[config.mk]
export PLATFORM = asap7
export DESIGN_NAME = trace_replay_ctrl
export DESIGN_NICKNAME = d
export VERILOG_FILES = /design/src/rtl/trace_replay_ctrl.sv
export SDC_FILE = /design/constraint.sdc
export NUM_CORES = 1
export LEC_CHECK = 0
export BUFFER_PORTS_ARGS = -buffer_cell BUFx2_ASAP7_75t_R
export CAP_MARGIN = 10
export CELL_PAD_IN_SITES_DETAIL_PLACEMENT = 1
export CELL_PAD_IN_SITES_GLOBAL_PLACEMENT = 2
export CORE_UTILIZATION = 35
export CORNER = BC
export DETAILED_ROUTE_END_ITERATION = 8
export GPL_TIMING_DRIVEN = 1
export PLACE_DENSITY_LB_ADDON = 0.1
export SLEW_MARGIN = 5
export SYNTH_ARGS = -nofsm -noshare
export SYNTH_HDL_FRONTEND = slang
export SYNTH_SLANG_ARGS = --single-unit
export TNS_END_PERCENT = 5
[constraint.sdc]
# times in ps, capacitances in fF
create_clock -name i_clk -period 280 [get_ports i_clk]
set_clock_uncertainty 10 [all_clocks]
set_input_delay 28 -clock i_clk [delete_from_list [all_inputs] [get_ports i_clk]]
set_output_delay 28 -clock i_clk [all_outputs]
set_load 2 [all_outputs]
[src/rtl/trace_replay_ctrl.sv]
// trace_replay_ctrl: walks a trace ROM from address 0 and turns each entry into
// PIFO push transactions (valid/ready) or timed idle gaps.
//
// Ports:
//   i_clk, i_arst_n          clock, asynchronous active-low reset
//   i_start, i_loop          start replay (IDLE/DONE only), wrap at last address
//   o_rom_read_en/o_rom_addr ROM fetch request; i_rom_data is combinational
//   o_push_*/i_push_ready    push handshake and fields toward the PIFO
//   o_busy, o_done           status (FETCH/PUSH/WAIT, DONE)
//   o_push_count             accepted pushes since last start (saturating)
//
// Optional build macro TRACE_REPLAY_STATS_EN adds o_stall_cnt (valid && !ready
// cycles) and o_run_cycles (busy cycles), both saturating and cleared on start.
//
// Entry format (MSBs = type): 01 PACKET {pri, tree, meta, data}, 00 IDLE count,
// 11 END, 10 reserved (IDLE with count 0).
module trace_replay_ctrl #(
   parameter int unsigned PTW       = 16,
   parameter int unsigned MTW       = 16,
   parameter int unsigned TREE_NUM  = 4,
   parameter int unsigned ROM_SIZE  = 8,
   parameter int unsigned IDLECYCLE = 1024,
   localparam int unsigned TREE_NUM_BITS   = $clog2(TREE_NUM),
   localparam int unsigned ROM_WIDTH       = $clog2(ROM_SIZE),
   localparam int unsigned IDLECYCLE_BITS  = $clog2(IDLECYCLE),
   localparam int unsigned PKT_BITS        = 2 * PTW + TREE_NUM_BITS + MTW,
   localparam int unsigned TRACE_DATA_BITS =
      ((IDLECYCLE_BITS > PKT_BITS) ? IDLECYCLE_BITS : PKT_BITS) + 2
) (
   input  logic                       i_clk,
   input  logic                       i_arst_n,
   input  logic                       i_start,
   input  logic                       i_loop,
   output logic                       o_rom_read_en,
   output logic [ROM_WIDTH-1:0]       o_rom_addr,
   input  logic [TRACE_DATA_BITS-1:0] i_rom_data,
   output logic                       o_push_valid,
   input  logic                       i_push_ready,
   output logic [PTW-1:0]             o_push_priority,
   output logic [TREE_NUM_BITS-1:0]   o_push_tree_id,
   output logic [MTW-1:0]             o_push_meta,
   output logic [PTW-1:0]             o_push_data,
`ifdef TRACE_REPLAY_STATS_EN
   output logic [31:0]                o_stall_cnt,
   output logic [31:0]                o_run_cycles,
`endif
   output logic                       o_busy,
   output logic                       o_done,
   output logic [31:0]                o_push_count
);

   typedef enum logic [2:0] {StIdle, StFetch, StPush, StWait, StDone} state_e;

   localparam logic [ROM_WIDTH-1:0] LAST_ADDR = ROM_WIDTH'(ROM_SIZE - 1);

   state_e                    state;
   logic [IDLECYCLE_BITS-1:0] idle_cnt;

   // Decoded fields of the ROM word presented this cycle
   logic [1:0]                entry_type;
   logic [PTW-1:0]            rom_data_f;
   logic [MTW-1:0]            rom_meta_f;
   logic [TREE_NUM_BITS-1:0]  rom_tree_f;
   logic [PTW-1:0]            rom_pri_f;
   logic [IDLECYCLE_BITS-1:0] rom_idle_f;
   logic                      advance;
   logic                      at_last;

   always_comb begin
      entry_type = i_rom_data[TRACE_DATA_BITS-1 -: 2];
      rom_data_f = i_rom_data[PTW-1:0];
      rom_meta_f = i_rom_data[PTW +: MTW];
      rom_tree_f = i_rom_data[PTW+MTW +: TREE_NUM_BITS];
      rom_pri_f  = i_rom_data[PTW+MTW+TREE_NUM_BITS +: PTW];
      rom_idle_f = i_rom_data[IDLECYCLE_BITS-1:0];
      // Leave the current entry: push accepted, or the idle gap has expired
      advance    = ((state == StPush) && i_push_ready) ||
                   ((state == StWait) && (idle_cnt == '0));
      at_last    = (o_rom_addr == LAST_ADDR);
   end

   always_ff @(posedge i_clk or negedge i_arst_n) begin
      if (!i_arst_n) begin
         state           <= StIdle;
         idle_cnt        <= '0;
         o_rom_read_en   <= 1'b0;
         o_rom_addr      <= '0;
         o_push_valid    <= 1'b0;
         o_push_priority <= '0;
         o_push_tree_id  <= '0;
         o_push_meta     <= '0;
         o_push_data     <= '0;
         o_busy          <= 1'b0;
         o_done          <= 1'b0;
         o_push_count    <= '0;
`ifdef TRACE_REPLAY_STATS_EN
         o_stall_cnt     <= '0;
         o_run_cycles    <= '0;
`endif
      end else begin
`ifdef TRACE_REPLAY_STATS_EN
         if (o_push_valid && !i_push_ready && (o_stall_cnt != '1)) begin
            o_stall_cnt <= o_stall_cnt + 32'd1;
         end
         if (o_busy && (o_run_cycles != '1)) begin
            o_run_cycles <= o_run_cycles + 32'd1;
         end
`endif
         unique case (state)
            StIdle, StDone: begin
               if (i_start) begin
                  state         <= StFetch;
                  o_rom_addr    <= '0;
                  o_rom_read_en <= 1'b1;
                  o_push_count  <= '0;
                  o_busy        <= 1'b1;
                  o_done        <= 1'b0;
`ifdef TRACE_REPLAY_STATS_EN
                  o_stall_cnt   <= '0;
                  o_run_cycles  <= '0;
`endif
               end
            end
            StFetch: begin
               o_rom_read_en <= 1'b0;
               unique case (entry_type)
                  2'b01: begin
                     o_push_priority <= rom_pri_f;
                     o_push_tree_id  <= rom_tree_f;
                     o_push_meta     <= rom_meta_f;
                     o_push_data     <= rom_data_f;
                     o_push_valid    <= 1'b1;
                     state           <= StPush;
                  end
                  2'b11: begin
                     state  <= StDone;
                     o_busy <= 1'b0;
                     o_done <= 1'b1;
                  end
                  2'b00: begin
                     idle_cnt <= rom_idle_f;
                     state    <= StWait;
                  end
                  default: begin
                     idle_cnt <= '0;
                     state    <= StWait;
                  end
               endcase
            end
            StPush: begin
               if (i_push_ready) begin
                  o_push_valid <= 1'b0;
                  if (o_push_count != '1) begin
                     o_push_count <= o_push_count + 32'd1;
                  end
               end
            end
            StWait: begin
               if (idle_cnt != '0) begin
                  idle_cnt <= idle_cnt - 1'b1;
               end
            end
            default: state <= StIdle;
         endcase

         if (advance) begin
            if (!at_last || i_loop) begin
               state         <= StFetch;
               o_rom_read_en <= 1'b1;
               o_rom_addr    <= at_last ? '0 : o_rom_addr + 1'b1;
            end else begin
               state  <= StDone;
               o_busy <= 1'b0;
               o_done <= 1'b1;
            end
         end
      end
   end

endmodule
==> flow_metrics.env, run 1 <==
export IMPL_arrival_ps=285
export IMPL_hold_ws_ps=1.99
export IMPL_dp_cells=916
export IMPL_p_clk_frac=0.119
export IMPL_grt_max_degree=43
export IMPL_critical_path_max_stage_delay_ps=56
export IMPL_hold_class="in -> reg"
export IMPL_vias=6667
export IMPL_synth_simple_area_share=0.201
export IMPL_slew_headroom=0.680
export IMPL_yosys_area_top_type_share=0.489
export IMPL_die_area_um2=290
export IMPL_vias_per_cell=6.30
export IMPL_row_count=55
export IMPL_wirelength_mm=2.10
export IMPL_diodes=0
export IMPL_fin_crit_sh=0.928
export IMPL_drt_m2_wl_um=839
export IMPL_total_power_mw=2.42
export IMPL_synth_fa_ha_area_frac=0
export IMPL_place_congestion=0.571
export IMPL_cts_root_buffer="BUFx4"
export IMPL_dpl_cell_area_um2=97.0
export IMPL_grt_overflow=0
export IMPL_coreArea_um2=222
export IMPL_synthesis_area_um2=79.1
export IMPL_routedWlPerCell_um=1.98
export IMPL_stdcell_count=1059
export IMPL_grt_pass1_wl_mm=3.29
export IMPL_htreeDepth=3
export IMPL_power_switching_mw=0.992
export IMPL_drive_gt1_frac=0.372
export IMPL_drt_initial_drc_count=176
export IMPL_grtUsagem2=0.201
export IMPL_design_area_um2=108
export IMPL_slew_violations=0
export IMPL_maxCapViolCount=0
export IMPL_worstSetupPathType="reg -> reg"
export IMPL_top_usage_layer="M2"
export IMPL_yosys_warnings=1
export IMPL_peakVddDrop_uv=5990
export IMPL_die_w_um=17.0
export IMPL_grt_use_m3=0.182
export IMPL_synth_xor_area_share=0.00203
export IMPL_setup_tns_ps=0
export IMPL_drtAntennaViolNets=0
export IMPL_finalWorstSetupSlack_ps=20.3
export IMPL_grt_usage=0.0879
export IMPL_routed_wl_m4_um=171
export IMPL_pre_cts_ws_ps=28.2
export IMPL_setup_viol=0
export IMPL_max_freq_mhz=3850
export IMPL_power_density_mw_per_mm2=22400
export IMPL_dieHeight_um=17.0
export IMPL_yosysSeqAreaShare=0.489
export IMPL_leakage_nw=50.5
export IMPL_dr_wl_m3_mm=1.03
export IMPL_start_util=0.356
export IMPL_cts_buffer_depth=2
export IMPL_area_delta_synth_final_pct=36.5
export IMPL_cp_max_fo=14
export IMPL_crit_path_end_kind="flip-flop"
export IMPL_required_ps=305
export IMPL_ys_types=35
export IMPL_start_kind="flip-flop"
export IMPL_cp_slowest_cell="OR5x1"
export IMPL_hold_violations=0
export IMPL_io_pins=146
export IMPL_synth_compound_area_frac=0.223
export IMPL_fin_crit_ps=260
export IMPL_cts_tree="built"
export IMPL_ys_ff_latch=102
export IMPL_avgSynthCellArea_um2=0.139
export IMPL_final_core_util=0.486
export IMPL_status="finished clean"
export IMPL_m4_usage=0.0251
export IMPL_internal_power_mw=1.43
export IMPL_cts_num_sinks=102
export IMPL_cts_made_buffers=9
export IMPL_grt_pass1_vias=6619
export IMPL_rsz0062_at_grt="no"
export IMPL_first_pass_iters=3
export IMPL_synthTopCellsByArea="DFFASRHQNx1 (49%), AO21x1 (9.2%), NOR2x1 (6.3%), INVx1 (5.7%), AOI22x1 (3.7%)"
export IMPL_swShare=0.410
export IMPL_fin_nets=1002
export IMPL_port_buffers=145
export IMPL_worstMarginPinSlew_ps=103
export IMPL_syn_inst=568
export IMPL_post_dp_hpwl_mm=1.45
export IMPL_p_comb_frac=0.508
export IMPL_seqPwrFrac=0.373
export IMPL_synth_comb_area_leader="compound AO/OA/AOI/OAI gates"
export IMPL_yosys_area_top_type="DFFASRHQNx1"
export IMPL_clk_latency_ps=51
export IMPL_path_clk_slew_ps=23
export IMPL_drc=0
export IMPL_cp_cell_sequence="OR5x1, NOR3x1, AO31x2, NAND2x2, AOI22x1"
## worst max-delay path: cells and delay by family (launching register included)
| family | cells | cell delay [ps] |
|---|---|---|
| AOI/OAI and AO/OA | 2 | 58 |
| DFF | 1 | 54 |
| and+or+nand+nor | 3 | 110 |
## path summary, 6_finish.rpt
| kind | from | end | slack, ps | cells after the start |
|---|---|---|---|---|
| setup / recovery | o_push_count[2] | o_push_count[26] | 20 | 5 |
| min in group asynchronous | i_arst_n | o_push_data[4] | 10 | 4 |
| hold / removal | i_rom_data[33] | o_push_tree_id[1] | 2 | 4 |
| setup reg to reg | o_push_count[2] | o_push_count[26] | 20 | 5 |
| max in group asynchronous | i_arst_n | o_push_count[31] | 218 | 4 |
| hold reg to reg | o_done | o_done | 29 | 1 |
## final cells by class
type / instances / area, um^2
Fill cell: 1593 / 114
Clock inverter: 5 / 0.627
Timing Repair Buffer: 293 / 21.8
Tie cell: 102 / 4.46
Sequential cell: 102 / 38.7
Inverter: 103 / 4.51
Multi-Input combinational cell: 334 / 33.7
Clock buffer: 10 / 0.991
Tap cell: 110 / 3.21
## synth_stat cells
master,count
XOR2x2,1
OR2x2,11
NOR2x1,57
OAI21x1,12
BUFx3,5
AND2x2,8
AO21x1,83
OR3x1,26
NAND2x1,21
AOI21x1,7
TIEHIx1,1
OR4x2,1
OAI22x1,1
OA211x2,2
OA31x2,1
OA21x2,13
AND4x1,8
NOR3x1,4
NAND2x2,1
OR5x1,5
AO22x1,10
OR3x2,1
OR4x1,18
AO31x2,2
AND5x1,1
INVx1,103
BUFx2,22
OA22x2,2
AOI22x1,20
BUFx6f,1
AOI211x1,2
DFFASRHQNx1,102
AO32x1,6
AND3x1,9
AO222x2,1
## placed cells by master, fill, tap and decap left out, types with 10 or more instances in the layout
cell,count
OR4x1,18
NOR2x1,57
DFFASRHQNx1,102
AOI22x1,20
OR3x1,26
OR2x2,11
NAND2x1,21
OA21x2,13
AO21x1,83
INVx1,103
BUFx2,274
AO22x1,10
OAI21x1,12
TIEHIx1,102
BUFx3,18
## metal layers
layer  share of wire  vias to the layer above
M1                 -                     2555
M2              0.40                     3714
M3              0.49                      322
M4             0.081                       76
M5             0.030                        0
M6                 0                        0
M7                 0                        -
## logic make-up after synthesis
logic type,after synthesis
AND/OR/NAND/NOR,171
AO/OA/AOI/OAI,162
buffers and inverters,131
flip-flops,102
XOR/XNOR,1
other,1
## repair_timing
item	CTS	global route
setup buffers	0	0
hold endpoints to repair	74	7
gates resized for setup	0	0
hold buffers	121	7
## power groups by stage
stage	sequential, mW	clock (mW)	combinational, mW
after floorplan	0.897	0	0.866
after global routing	0.918	0.310	1.30
after global placement	0.912	0	1.13
after CTS	0.904	0.296	1.23
after detailed placement	0.919	0	1.14
final	0.904	0.289	1.23
## state kept, by name, indices dropped and copies added, names as in the netlist
| signal | cells |
|---|---|
| o_push_priority | 16 |
| o_busy | 1 |
| idle_cnt | 10 |
| state | 3 |
| o_push_tree_id | 2 |
| o_push_count | 32 |
| o_rom_addr | 3 |
| o_rom_read_en | 1 |
| o_done | 1 |
| o_push_data | 16 |
| o_push_meta | 16 |
| o_push_valid | 1 |
Note: power is estimated with default switching activity, not from simulation.
==> run 2: changes to the inputs <==
--- a/config.mk
+++ b/config.mk
@@ -13,6 +13,7 @@
 export CORNER = BC
 export DETAILED_ROUTE_END_ITERATION = 8
 export GPL_TIMING_DRIVEN = 1
+export HOLD_SLACK_MARGIN = 15.0
 export PLACE_DENSITY_LB_ADDON = 0.1
 export SLEW_MARGIN = 5
 export SYNTH_ARGS = -nofsm -noshare
==> run 2 against run 1 <==
Compared with the run above: setup slack got worse by 0.34 ps; clock-buffer cell count unchanged; sequential power is essentially flat; largest cell class unchanged; hold slack improved by 14 ps.
==> flow_metrics.env, run 2 (same netlist as run 1, synthesis figures left out) <==
export IMPL_regArea_um2=38.7
export IMPL_start_kind="flip-flop"
export IMPL_r2r_end="o_push_count[26]"
export IMPL_max_freq_mhz=3840
export IMPL_fin_nets=1089
export IMPL_rsz0062_at_grt="no"
export IMPL_start_util=0.356
export IMPL_routed_wl_m4_um=161
export IMPL_first_pass_iters=4
export IMPL_slew_violations=0
export IMPL_cts_root_buffer="BUFx4"
export IMPL_hp_start="i_rom_data[10]"
export IMPL_peakVddDrop_uv=6210
export IMPL_dp_cells=916
export IMPL_cts_made_buffers=9
export IMPL_drt_m2_wl_um=898
export IMPL_grt_usage=0.0911
export IMPL_final_common_cell="BUFx2"
export IMPL_io_pins=146
export IMPL_reg2reg_slack_ps=20
export IMPL_path_delay_family="simple AND/OR/NAND/NOR gates"
export IMPL_fill_cells=1660
export IMPL_cp_max_fo=14
export IMPL_diodes=0
export IMPL_cts_resized=0
export IMPL_post_dp_hpwl_mm=1.45
export IMPL_clk_latency_ps=52
export IMPL_coreArea_um2=222
export IMPL_path_buf_inv=0
export IMPL_maxCapViolCount=0
export IMPL_dr_wl_m3_mm=1.15
export IMPL_postCtsSetupRepairBufs=0
export IMPL_r2r_cells=5
export IMPL_grt_pass1_wl_mm=3.44
export IMPL_top_register="o_push_count"
export IMPL_crit_path_end_kind="flip-flop"
export IMPL_setup_tns_ps=0
export IMPL_cts_num_sinks=102
export IMPL_fin_crit_sh=0.929
export IMPL_vias=7201
export IMPL_path_clk_slew_ps=23
export IMPL_status="finished clean"
export IMPL_drc=0
export IMPL_mostFrequentLayoutCells="BUFx2 (361), INVx1 (103), DFFASRHQNx1 (102), TIEHIx1 (102), AO21x1 (83)"
export IMPL_design_area_um2=114
export IMPL_vias_per_cell=6.28
export IMPL_required_ps=305
export IMPL_critical_path_max_stage_delay_ps=56
export IMPL_grt_max_degree=43
export IMPL_wirelength_mm=2.27
export IMPL_cp_slowest_cell="OR5x1"
export IMPL_cp_cell_sequence="OR5x1, NOR3x1, AO31x2, NAND2x2, AOI22x1"
export IMPL_drive_gt1_frac=0.425
export IMPL_hold_ws_ps=15.9
export IMPL_hold_violations=0
export IMPL_arrival_ps=285
export IMPL_largest_register_ffs=32
export IMPL_grt_overflow=0
export IMPL_cts_buffer_depth=2
export IMPL_multiInputGateArea_um2=33.7
export IMPL_worstSetupPathType="reg -> reg"
export IMPL_htreeDepth=3
export IMPL_highest_layer="M5"
export IMPL_area_delta_synth_final_pct=44.5
export IMPL_r2r_start="o_push_count[2]"
export IMPL_port_buffers=145
export IMPL_dpl_cell_area_um2=97.0
export IMPL_die_area_um2=290
export IMPL_hold_class="in -> reg"
export IMPL_place_congestion=0.571
export IMPL_setup_viol=0
export IMPL_cts_tree="built"
export IMPL_power_density_mw_per_mm2=22400
export IMPL_routedWlPerCell_um=1.98
export IMPL_stdcell_count=1146
export IMPL_drtAntennaViolNets=0
export IMPL_worstHoldPathCells=5
export IMPL_worstMarginPinSlew_ps=104
export IMPL_row_count=55
export IMPL_fin_crit_ps=260
export IMPL_min_to="o_push_data[10]"
export IMPL_die_w_um=17.0
export IMPL_slew_headroom=0.675
export IMPL_dieHeight_um=17.0
export IMPL_grt_pass1_vias=6995
export IMPL_leakage_nw=54.2
export IMPL_drt_initial_drc_count=173
==> run 2: per-layer routing <==
metal | vias to the layer above | track usage
M5 | 0 | 0.0201
M4 | 79 | 0.0244
M2 | 4061 | 0.207
M1 | 2729 | -
M7 | - | 0
M6 | 0 | 0
M3 | 332 | 0.193
==> run 2: how the worst max path moves through the flow <==
stage	startpoint	to	slack (ps)	cells after the start
after floorplan	o_push_count[0]	o_push_count[30]	54	6
after global placement	o_push_count[2]	o_push_count[24]	31	5
after detailed placement	o_push_count[2]	o_push_count[24]	28	5
after CTS	o_push_count[2]	o_push_count[26]	25	5
after global routing	o_push_count[2]	o_push_count[24]	14	5
final	o_push_count[2]	o_push_count[26]	20	5
==> run 2: power breakdown <==
part	leakage [nW]	switching, mW	total [mW]	internal (mW)
combinational	42.0	0.669	1.37	0.697
clock	1.03	0.197	0.291	0.0937
sequential	11.2	0.168	0.907	0.739
total	54.2	1.03	2.56	1.53
==> run 2: through the flow <==
step | worst slack, ps | power [mW] | utilization
final | 19.9 | 2.56 | 0.514
after global routing | 14.5 | 2.67 | 0.514
after CTS | 25.3 | 2.55 | 0.505
after detailed placement | 28.2 | 2.06 | 0.437
after global placement | 31.0 | 2.05 | 0.437
after floorplan | 53.8 | 1.76 | -
==> run 2: area by class of cell <==
| class | instances | share of cell area |
|---|---|---|
| multi-input cells | 334 | 0.295 |
| tie cells | 102 | 0.0390 |
| inverters | 103 | 0.0394 |
| repair buffers | 380 | 0.246 |
| flip-flops and latches | 102 | 0.338 |
| clock inverters | 5 | 0.00549 |
| well taps | 110 | 0.0281 |
| clock buffers | 10 | 0.00868 |
==> run 2: worst reg2reg max path: cells and delay by family, from the launching register on <==
kind            cells  stage delay (ps)
compound gates      2               66
flops               1               54
simple gates        3              116
==> run 2: what timing repair did <==
item / CTS / global route
endpoints found under the hold margin: 108 / 28
setup endpoints to repair: 0 / 0
hold buffers: 187 / 28
==> run 3: changes to the inputs <==
--- a/config.mk
+++ b/config.mk
@@ -5,6 +5,7 @@
 export SDC_FILE = /design/constraint.sdc
 export NUM_CORES = 1
 export LEC_CHECK = 0
+export ABC_AREA = 1
 export BUFFER_PORTS_ARGS = -buffer_cell BUFx2_ASAP7_75t_R
 export CAP_MARGIN = 10
 export CELL_PAD_IN_SITES_DETAIL_PLACEMENT = 1
==> constraint.sdc (replaced) <==
# times in ps, capacitances in fF
create_clock -name i_clk -period 340 [get_ports i_clk]
set_clock_uncertainty 10 [all_clocks]
set_input_delay 34 -clock i_clk [delete_from_list [all_inputs] [get_ports i_clk]]
set_output_delay 34 -clock i_clk [all_outputs]
set_load 2 [all_outputs]
==> run 3 against run 2 <==
Compared with the run above: core utilization shrank 3.5 points; routed wire length grew 3.5%; die area grew 13%; design area grew 7.2%; critical path type unchanged; register-to-register slack gained 38 ps.
==> flow_metrics.env, run 3 <==
export IMPL_regArea_um2=38.7
export IMPL_ys_types=29
export IMPL_synth_fa_ha_area_frac=0
export IMPL_largest_register_ffs=32
export IMPL_path_buf_inv=1
export IMPL_setup_viol=0
export IMPL_area_delta_synth_final_pct=35.1
export IMPL_syn_inst=712
export IMPL_grt_pass1_wl_mm=3.75
export IMPL_wirelength_mm=2.35
export IMPL_start_kind="flip-flop"
export IMPL_slew_violations=0
export IMPL_final_common_cell="BUFx2"
export IMPL_setup_tns_ps=0
export IMPL_synth_simple_area_share=0.311
export IMPL_hold_class="in -> reg"
export IMPL_clk_latency_ps=52
export IMPL_grt_usage=0.0882
export IMPL_dpl_cell_area_um2=108
export IMPL_cts_num_sinks=102
export IMPL_yosysMostFrequentCell="NOR2x1"
export IMPL_port_buffers=145
export IMPL_cp_cell_sequence="NOR2x2, NAND2x2, NOR2x2, NAND2x2, OAI21x1, AOI21x1, BUFx3, NAND2x1, OAI21x1"
export IMPL_yosys_most_used_dff="DFFASRHQNx1"
export IMPL_drt_initial_drc_count=115
export IMPL_synth_commonest_cells="NOR2x1 (148), INVx1 (112), NAND2x1 (106)"
export IMPL_drc=0
export IMPL_required_ps=369
export IMPL_grt_use_m3=0.201
export IMPL_die_area_um2=327
export IMPL_arrival_ps=310
export IMPL_diodes=0
export IMPL_first_pass_iters=2
export IMPL_fin_crit_ps=282
export IMPL_power_density_mw_per_mm2=19300
export IMPL_status="finished clean"
export IMPL_top_register="o_push_count"
export IMPL_path_clk_slew_ps=27
export IMPL_async_flop_share=1.00
export IMPL_start_util=0.355
export IMPL_io_pins=146
export IMPL_fill_cells=1899
export IMPL_grt_overflow=0
export IMPL_grt_max_degree=62
export IMPL_cp_slowest_cell="DFFASRHQNx1"
export IMPL_htreeDepth=3
export IMPL_postCtsSetupRepairBufs=0
export IMPL_cts_tree="built"
export IMPL_m4_usage=0.0217
export IMPL_design_area_um2=122
export IMPL_vias=7442
export IMPL_vias_per_cell=5.95
export IMPL_leakage_nw=57.7
export IMPL_cp_max_fo=28
export IMPL_peakVddDrop_uv=7550
export IMPL_synth_compound_area_frac=0.171
export IMPL_coreArea_um2=255
export IMPL_worstMarginPinSlew_ps=119
export IMPL_synthesis_area_um2=90.6
export IMPL_mostFrequentLayoutCells="BUFx2 (319), NOR2x1 (147), INVx1 (112)"
export IMPL_cts_buffer_depth=2
export IMPL_worstSetupPathType="reg -> reg"
export IMPL_yosysSeqAreaShare=0.427
export IMPL_yosys_area_top_type="DFFASRHQNx1"
export IMPL_cts_made_buffers=9
export IMPL_fin_nets=1184
export IMPL_critical_path_max_stage_delay_ps=63
export IMPL_die_w_um=18.1
export IMPL_drtAntennaViolNets=0
export IMPL_fin_crit_sh=0.829
export IMPL_dieHeight_um=18.1
export IMPL_row_count=59
export IMPL_grtUsagem2=0.180
export IMPL_synthTopCellsByArea="DFFASRHQNx1 (43%), NOR2x1 (14%), NAND2x1 (10%), AO21x1 (8.0%), OAI21x1 (5.5%)"
export IMPL_hold_violations=0
export IMPL_synth_xor_area_share=0.0106
export IMPL_rsz0062_at_grt="no"
export IMPL_multiInputGateArea_um2=44.8
export IMPL_path_delay_family="simple AND/OR/NAND/NOR gates"
export IMPL_synth_comb_area_leader="simple AND/OR/NAND/NOR gates"
export IMPL_slew_headroom=0.629
export IMPL_post_dp_hpwl_mm=1.65
export IMPL_maxCapViolCount=0
export IMPL_routedWlPerCell_um=1.88
export IMPL_drive_gt1_frac=0.337
export IMPL_max_freq_mhz=3550
export IMPL_yosys_warnings=1
export IMPL_cts_root_buffer="BUFx4"
export IMPL_place_congestion=0.554
export IMPL_yosys_area_top_type_share=0.427
export IMPL_top_usage_layer="M3"
export IMPL_ys_ff_latch=102
export IMPL_avgSynthCellArea_um2=0.127
export IMPL_grt_pass1_vias=7647
export IMPL_crit_path_end_kind="flip-flop"
[run 3: cell types whose count changed in the layout (fill, tap and decap cells not counted), moves of 12 or more]
cell / before / now
BUFx2: 361 / 319
AOI21x1: 7 / 19
OAI21x1: 12 / 43
NAND2x1: 21 / 106
NOR2x1: 57 / 147
OR3x1: 26 / 1
OR4x1: 18 / 1
AND3x1: 9 / 21
AOI22x1: 20 / 0
[run 3: final timing paths]
path	from	end	slack, ps	cells after the start
max	o_push_count[0]	o_push_count[2]	58	9
min	i_rom_data[13]	o_push_data[13]	18	5
max reg2reg	o_push_count[0]	o_push_count[2]	58	9
min reg2reg	o_push_count[8]	o_push_count[8]	36	1
max in group asynchronous	i_arst_n	o_push_priority[15]	224	7
min in group asynchronous	i_arst_n	o_push_count[29]	22	6
[run 3: per-stage QoR]
step | power, mW | setup slack (ps) | utilization | hold WS [ps] | cells
2_1_floorplan | 1.68 | 95.5 | - | 7.10 | 813
3_3_place_gp | 1.93 | 69.3 | 0.423 | 29.0 | 1061
3_5_place_dp | 1.94 | 64.1 | 0.423 | 29.0 | 1061
4_1_cts | 2.36 | 61.0 | 0.477 | 15.1 | 1243
5_1_grt | 2.45 | 48.8 | 0.479 | 15.4 | 1250
6_report | 2.36 | 58.2 | 0.479 | 17.8 | 1250
[run 3: cell families (layout without fill, tap and decap cells)]
group	Yosys count	count (layout)
compound gates	153	153
xor+xnor	6	6
buf+inv	140	459
other cells	1	102
simple gates	310	310
flops	102	102
[run 3: timing repair]
item                                   CTS  global route
endpoints found under the hold margin  170             7
gates resized for setup                  0             0
hold buffers                           166             7
[run 3: layout make-up]
| class | instances | area share |
|---|---|---|
| multi-input cells | 469 | 0.366 |
| tie cells | 102 | 0.0364 |
| inverters | 113 | 0.0405 |
| well taps | 118 | 0.0281 |
| clock inverters | 6 | 0.00667 |
| clock buffers | 10 | 0.00810 |
| repair buffers | 330 | 0.199 |
| flip-flops and latches | 102 | 0.316 |
[run 3: power breakdown]
part           switching, mW  internal, mW
registers              0.149         0.620
logic                  0.703         0.623
clock network          0.182        0.0840
[run 3: worst min-delay path, delay by kind of cell]
family | cells | cell delay (ps)
AO/OA/AOI/OAI | 1 | 13
buffers and inverters | 4 | 47
[run 3: per-layer routing]
metal	vias up	routed length [um]	part of all wire
M7	-	0	0
M6	2	0	0
M5	2	92	0.039
M4	107	132	0.056
M3	290	1270	0.54
M2	4122	856	0.36
M1	2919	-	-
